`src/rtl/bru_predict.sv`:
```
// Branch resolution unit with a 2-bit BHT direction predictor.
// Optional macro BRU_PERF_CNT_EN adds saturating resolved-branch / mispredict counters.
package bru_pkg;
  localparam int XLEN  = 32;
  localparam int ROB_W = 6;
  localparam int PRD_W = 6;

  typedef logic [XLEN-1:0] xlen_t;

  typedef struct packed {
    logic              valid;
    logic [31:0]       pc;
    logic [31:0]       imm;
    logic [2:0]        funct3;
    logic [31:0]       instr;
    logic              is_branch;
    logic              is_jump;
    logic              is_jalr;
    logic              rd_used;
    logic [PRD_W-1:0]  prd;
    logic [ROB_W-1:0]  rob_tag;
  } rs_entry_t;

  typedef struct packed {
    logic              valid;
    logic [ROB_W-1:0]  rob_tag;
    logic              rd_used;
    logic [PRD_W-1:0]  prd;
    xlen_t             data;
  } wb_pkt_t;
endpackage

module bru_predict
  import bru_pkg::*;
#(
  parameter int BHT_ENTRIES = 64,
  parameter int BHT_IDX_W   = $clog2(BHT_ENTRIES)
) (
  input  logic              clk,
  input  logic              rst_n,
  input  logic              flush_i,
  input  logic [31:0]       lookup_pc_i,
  output logic              lookup_taken_o,
  input  logic              issue_valid_i,
  input  rs_entry_t         entry_i,
  input  xlen_t             src1_i,
  input  xlen_t             src2_i,
  input  logic              pred_taken_i,
  input  logic [31:0]       pred_target_i,
  output logic              mispredict_o,
  output logic [31:0]       target_pc_o,
  output logic [ROB_W-1:0]  recover_tag_o,
  output wb_pkt_t           wb_o,
  output logic [31:0]       perf_br_cnt_o,
  output logic [31:0]       perf_mp_cnt_o
);

  localparam logic [6:0] OP_BRANCH = 7'b1100011;
  localparam logic [6:0] OP_JAL    = 7'b1101111;
  localparam logic [6:0] OP_JALR   = 7'b1100111;

  logic [1:0] bht [BHT_ENTRIES];

  logic [6:0]           opcode;
  logic                 is_jalr;
  logic                 is_jmp;
  logic                 is_cond;
  logic                 cond_taken;
  logic                 actual_taken;
  logic [31:0]          taken_target;
  logic [31:0]          seq_pc;
  logic [31:0]          next_pc;
  logic                 mispredict;
  logic                 resolve;
  logic [BHT_IDX_W-1:0] upd_idx;
  logic [BHT_IDX_W-1:0] lookup_idx;
  logic                 unused_bits;

  assign unused_bits = ^{lookup_pc_i, entry_i.instr};

  // Lookup reads the array directly, so a same-cycle update is never bypassed.
  assign lookup_idx     = lookup_pc_i[BHT_IDX_W+1:2];
  assign lookup_taken_o = bht[lookup_idx][1];

  assign opcode  = entry_i.instr[6:0];
  assign is_jalr = entry_i.is_jalr || (opcode == OP_JALR);
  assign is_jmp  = entry_i.is_jump || is_jalr || (opcode == OP_JAL);
  assign is_cond = !is_jmp && (entry_i.is_branch || (opcode == OP_BRANCH));

  always_comb begin
    cond_taken = 1'b0;
    case (entry_i.funct3)
      3'b000:  cond_taken = (src1_i == src2_i);
      3'b001:  cond_taken = (src1_i != src2_i);
      3'b100:  cond_taken = ($signed(src1_i) <  $signed(src2_i));
      3'b101:  cond_taken = ($signed(src1_i) >= $signed(src2_i));
      3'b110:  cond_taken = (src1_i <  src2_i);
      3'b111:  cond_taken = (src1_i >= src2_i);
      default: cond_taken = 1'b0;
    endcase
  end

  assign actual_taken = is_jmp || (is_cond && cond_taken);
  assign taken_target = is_jalr ? ((src1_i + entry_i.imm) & 32'hFFFF_FFFE)
                                : (entry_i.pc + entry_i.imm);
  assign seq_pc       = entry_i.pc + 32'd4;
  assign next_pc      = actual_taken ? taken_target : seq_pc;
  assign mispredict   = (actual_taken != pred_taken_i) ||
                        (actual_taken && pred_taken_i && (taken_target != pred_target_i));
  assign resolve      = issue_valid_i && entry_i.valid && !flush_i;
  assign upd_idx      = entry_i.pc[BHT_IDX_W+1:2];

  // Outputs are single-cycle pulses: anything not refreshed by a resolve returns to 0.
  always_ff @(posedge clk) begin
    if (!rst_n) begin
      mispredict_o  <= 1'b0;
      target_pc_o   <= '0;
      recover_tag_o <= '0;
      wb_o          <= '0;
      for (int i = 0; i < BHT_ENTRIES; i++) begin
        bht[i] <= 2'b01;
      end
    end else begin
      mispredict_o  <= 1'b0;
      target_pc_o   <= '0;
      recover_tag_o <= '0;
      wb_o          <= '0;
      if (resolve) begin
        wb_o.valid   <= 1'b1;
        wb_o.rob_tag <= entry_i.rob_tag;
        wb_o.rd_used <= entry_i.rd_used;
        wb_o.prd     <= entry_i.rd_used ? entry_i.prd : '0;
        wb_o.data    <= (is_jmp && entry_i.rd_used) ? seq_pc : '0;
        if (mispredict) begin
          mispredict_o  <= 1'b1;
          target_pc_o   <= next_pc;
          recover_tag_o <= entry_i.rob_tag;
        end
        if (is_cond) begin
          if (cond_taken && bht[upd_idx] != 2'b11) begin
            bht[upd_idx] <= bht[upd_idx] + 2'b01;
          end else if (!cond_taken && bht[upd_idx] != 2'b00) begin
            bht[upd_idx] <= bht[upd_idx] - 2'b01;
          end
        end
      end
    end
  end

`ifdef BRU_PERF_CNT_EN
  logic [31:0] br_cnt;
  logic [31:0] mp_cnt;

  always_ff @(posedge clk) begin
    if (!rst_n) begin
      br_cnt <= '0;
      mp_cnt <= '0;
    end else if (resolve) begin
      if (is_cond && br_cnt != 32'hFFFF_FFFF) br_cnt <= br_cnt + 32'd1;
      if (mispredict && mp_cnt != 32'hFFFF_FFFF) mp_cnt <= mp_cnt + 32'd1;
    end
  end

  assign perf_br_cnt_o = br_cnt;
  assign perf_mp_cnt_o = mp_cnt;
`else
  assign perf_br_cnt_o = '0;
  assign perf_mp_cnt_o = '0;
`endif

endmodule

```
`config.mk`:
```
export PLATFORM = asap7
export DESIGN_NAME = bru_predict
export DESIGN_NICKNAME = d
export VERILOG_FILES = /design/src/rtl/bru_predict.sv
export SDC_FILE = /design/constraint.sdc
export NUM_CORES = 1
export LEC_CHECK = 0
export BUFFER_PORTS_ARGS = -buffer_cell BUFx2_ASAP7_75t_R
export CAP_MARGIN = 40
export CORE_MARGIN = 1.2
export CORE_UTILIZATION = 35
export CORNER = BC
export CTS_BUF_LIST = BUFx16f_ASAP7_75t_R
export CTS_CLUSTER_DIAMETER = 20
export DETAILED_ROUTE_END_ITERATION = 8
export PLACE_DENSITY_LB_ADDON = 0.2
export SYNTH_ARGS = -nofsm -noshare
export SYNTH_HDL_FRONTEND = slang
export SYNTH_SLANG_ARGS = --single-unit
export TNS_END_PERCENT = 1
```
`constraint.sdc`:
```
# times in ps, capacitances in fF
create_clock -name clk -period 410 [get_ports clk]
set_clock_uncertainty 5 [all_clocks]
set_input_delay 41 -clock clk [delete_from_list [all_inputs] [get_ports clk]]
set_output_delay 41 -clock clk [all_outputs]
set_load 3 [all_outputs]
```
==> qor.yml <==
cts_buffer_depth: 3
layout_common_cells: "BUFx3 (382), BUFx2 (302), INVx1 (296)"
mostFrequentLayoutCell: "BUFx3"
worstPathMaxFanout: 22
postCtsSetupRepairBufs: 0
synthDistinctLibCells: 50
grt_max_degree: 129
yosys_warnings: 1
slowest_delay_ps: 37
place_inst: 3452
peakVddDrop_mv: 3.45
slew_headroom_pct: 43.8
async_reset_ff_share_pct: 0
grt_use_m4_pct: 3.12
die_area_um2: 1010
insertion_delay_ps: 57
synth_area_um2: 301
synth_top_cell_by_area: "DFFHQNx1"
first_global_vias: 24200
final_layout_size_suffix_gt1_share_pct: 45.0
rr_startpoint: "bht[34][1]"
nets: 3466
synth_ff_type: "DFFHQNx1"
critPathSlowestCell: "OR5x1"
synth_area_per_cell_um2: 0.113
cts_made_buffers: 13
setup_tns_ps: 0
routedWlPerCell_um: 2.84
diodes: 0
hpwl_um: 8140
timing.final.crit_share_pct: 99.1
crit_top_cell: "OR5x1"
arrival_ps: 449
drc_errors: 0
r2r-end: "bht[55][0]"
start_kind: "input pin"
p_leak_nw: 254
crit_buf_inv: 2
crit_required_ps: 453
drtIter0Drc: 567
crit_chain: "BUFx2, AND2x2, FAx1, XNOR2x2, XNOR2x2, OA211x2, AO21x1, XNOR2x2, OR3x1, OR5x1, OR5x1, OR5x1, OR5x1, OR5x1, BUFx4f, AND2x4"
antenna_left: 0
boundaryPins: 399
busiest_layer: "M2"
pre_cts_ws_ps: -46.1
viasPerCell: 7.86
ys_ff_latch: 213
final-max-slew-violation-count: 0
cts-root-buf: "BUFx16f"
max_slew.worst_pin.slew_ps: 180
final_util_pct: 42.1
r2r_cells: 13
cts_tree: "built"
grt_remaining_overflow: 0
netlist.area_leader.share_pct: 20.7
setup_viol: 0
fin_crit_ps: 406
rrSetupSlack_ps: 33
clk_pin_slew_worst_paths_ps: 14
grtUsageTotal_pct: 11.2
vias: 27500
synth.yosys.seq_area_share_pct: 20.7
gr-usage-m2_pct: 27.1
drt_pre_antenna_iters: 5
setup.worst_path.class: "in -> reg"
grt_pass1_wl_um: 14100
synth.area.top_cells: "DFFHQNx1 (21%), AND3x1 (8.4%), XNOR2x2 (7.1%)"
drt_wl_total_um: 9910
min_path_type: "in -> reg"
crit_cells: 16
rsz0062_at_grt: "no"
port_buffers: 283
p_per_area_nw_per_um2: 7100
fmax_ghz: 2.46
drv_cap: 0
die_x_um: 31.7
clock_sinks: 213
cpLargestDelayFamily: "simple AND/OR/NAND/NOR gates"
area_delta_synth_final_pct: 19.4
crit_path_end: "mispredict_o"
synthCells: 2670
stdcell_count: 3492
status: "complete, no violations"
core_area_um2: 853
use_m3_pct: 22.4
die_h_um: 31.7
initial_core_util_pct: 35.2
fin_ws_ps: 3.71
place_congestion: 0.609
hold_violations: 0
htreeDepth: 1
num_rows: 108
cp-end-kind: "flop"
startpoint: "entry_i[51]"
==> registers in the layout, indices dropped and copies added, names as in the netlist <==
register,flops
mispredict_o,1
target_pc_o,32
bht,128
recover_tag_o,6
wb_o,46
==> cell type report <==
class,count,area [um^2]
clock buffer,14,4.49
clock inverter,7,0.758
fill,4458,494
inverter,295,12.9
multi-input combinational,1899,206
sequential,213,62.1
tap,271,7.90
tie,64,2.80
timing repair buffer,729,62.1
==> where the power goes <==
group / internal (W) / switching, W
logic: 0.000585 / 0.000553
registers: 0.000789 / 0.00000186
clock network: 0.000322 / 0.000298
==> Yosys cell counts, types with 45 or more instances <==
cell type  instances
AND2x2           166
XNOR2x2          133
NAND2x1          111
OR3x1             90
XOR2x2            81
DFFHQNx1         213
OA211x2          132
OA21x2            57
AND3x1           289
OR4x1             86
AOI21x1           83
INVx1            294
AND4x1            55
MAJx2             45
NOR2x1            79
AO21x1           231
BUFx2            242
==> stage by stage <==
step,area [um^2],power [W],hold WS [ps]
after detailed placement,352,0.00195,44.3
after CTS,359,0.00255,3.05
after global placement,352,0.00194,43.8
after global routing,359,0.00261,5.21
after floorplan,303,0.00164,35.5
final,359,0.00255,6.90
==> how the worst min path moves through the flow <==
stage / startpoint / endpoint / slack, ps / cells past startpoint
6_report: entry_i[3] / wb_o[42] / 7 / 3
5_1_grt: entry_i[3] / wb_o[42] / 5 / 3
4_1_cts: entry_i[0] / wb_o[39] / 3 / 3
3_5_place_dp: bht[38][0] / bht[38][0] / 44 / 2
3_3_place_gp: bht[16][0] / bht[16][0] / 44 / 2
2_1_floorplan: entry_i[83] / wb_o[0] / 35 / 1
==> tightest hold or removal path, stage by stage <==
cell,delay (ps)
BUFx2,10
BUFx2,12
AND2x2,14
==> metal layers <==
layer,wire [um],up-vias
M1,-,10300
M4,1130,263
M6,0,0
M7,0,-
M5,326,0
M3,4540,1921
M2,3910,15000
==> logic make-up after synthesis <==
kind of cell,synth area share [%]
simple gates,30.1
compound gates,24.7
flops,20.7
other cells,0.0145
fa+ha+maj,2.10
xor+xnor,11.6
buf+inv,10.9
==> repair_timing <==
| item | CTS | global route |
|---|---|---|
| hold buffers | 19 | 0 |
| resized for setup | 0 | 1 |
| endpoints found under the setup margin | 0 | 14 |
| hold endpoints to repair | 12 | 0 |
(Power assumes the default switching activity.)
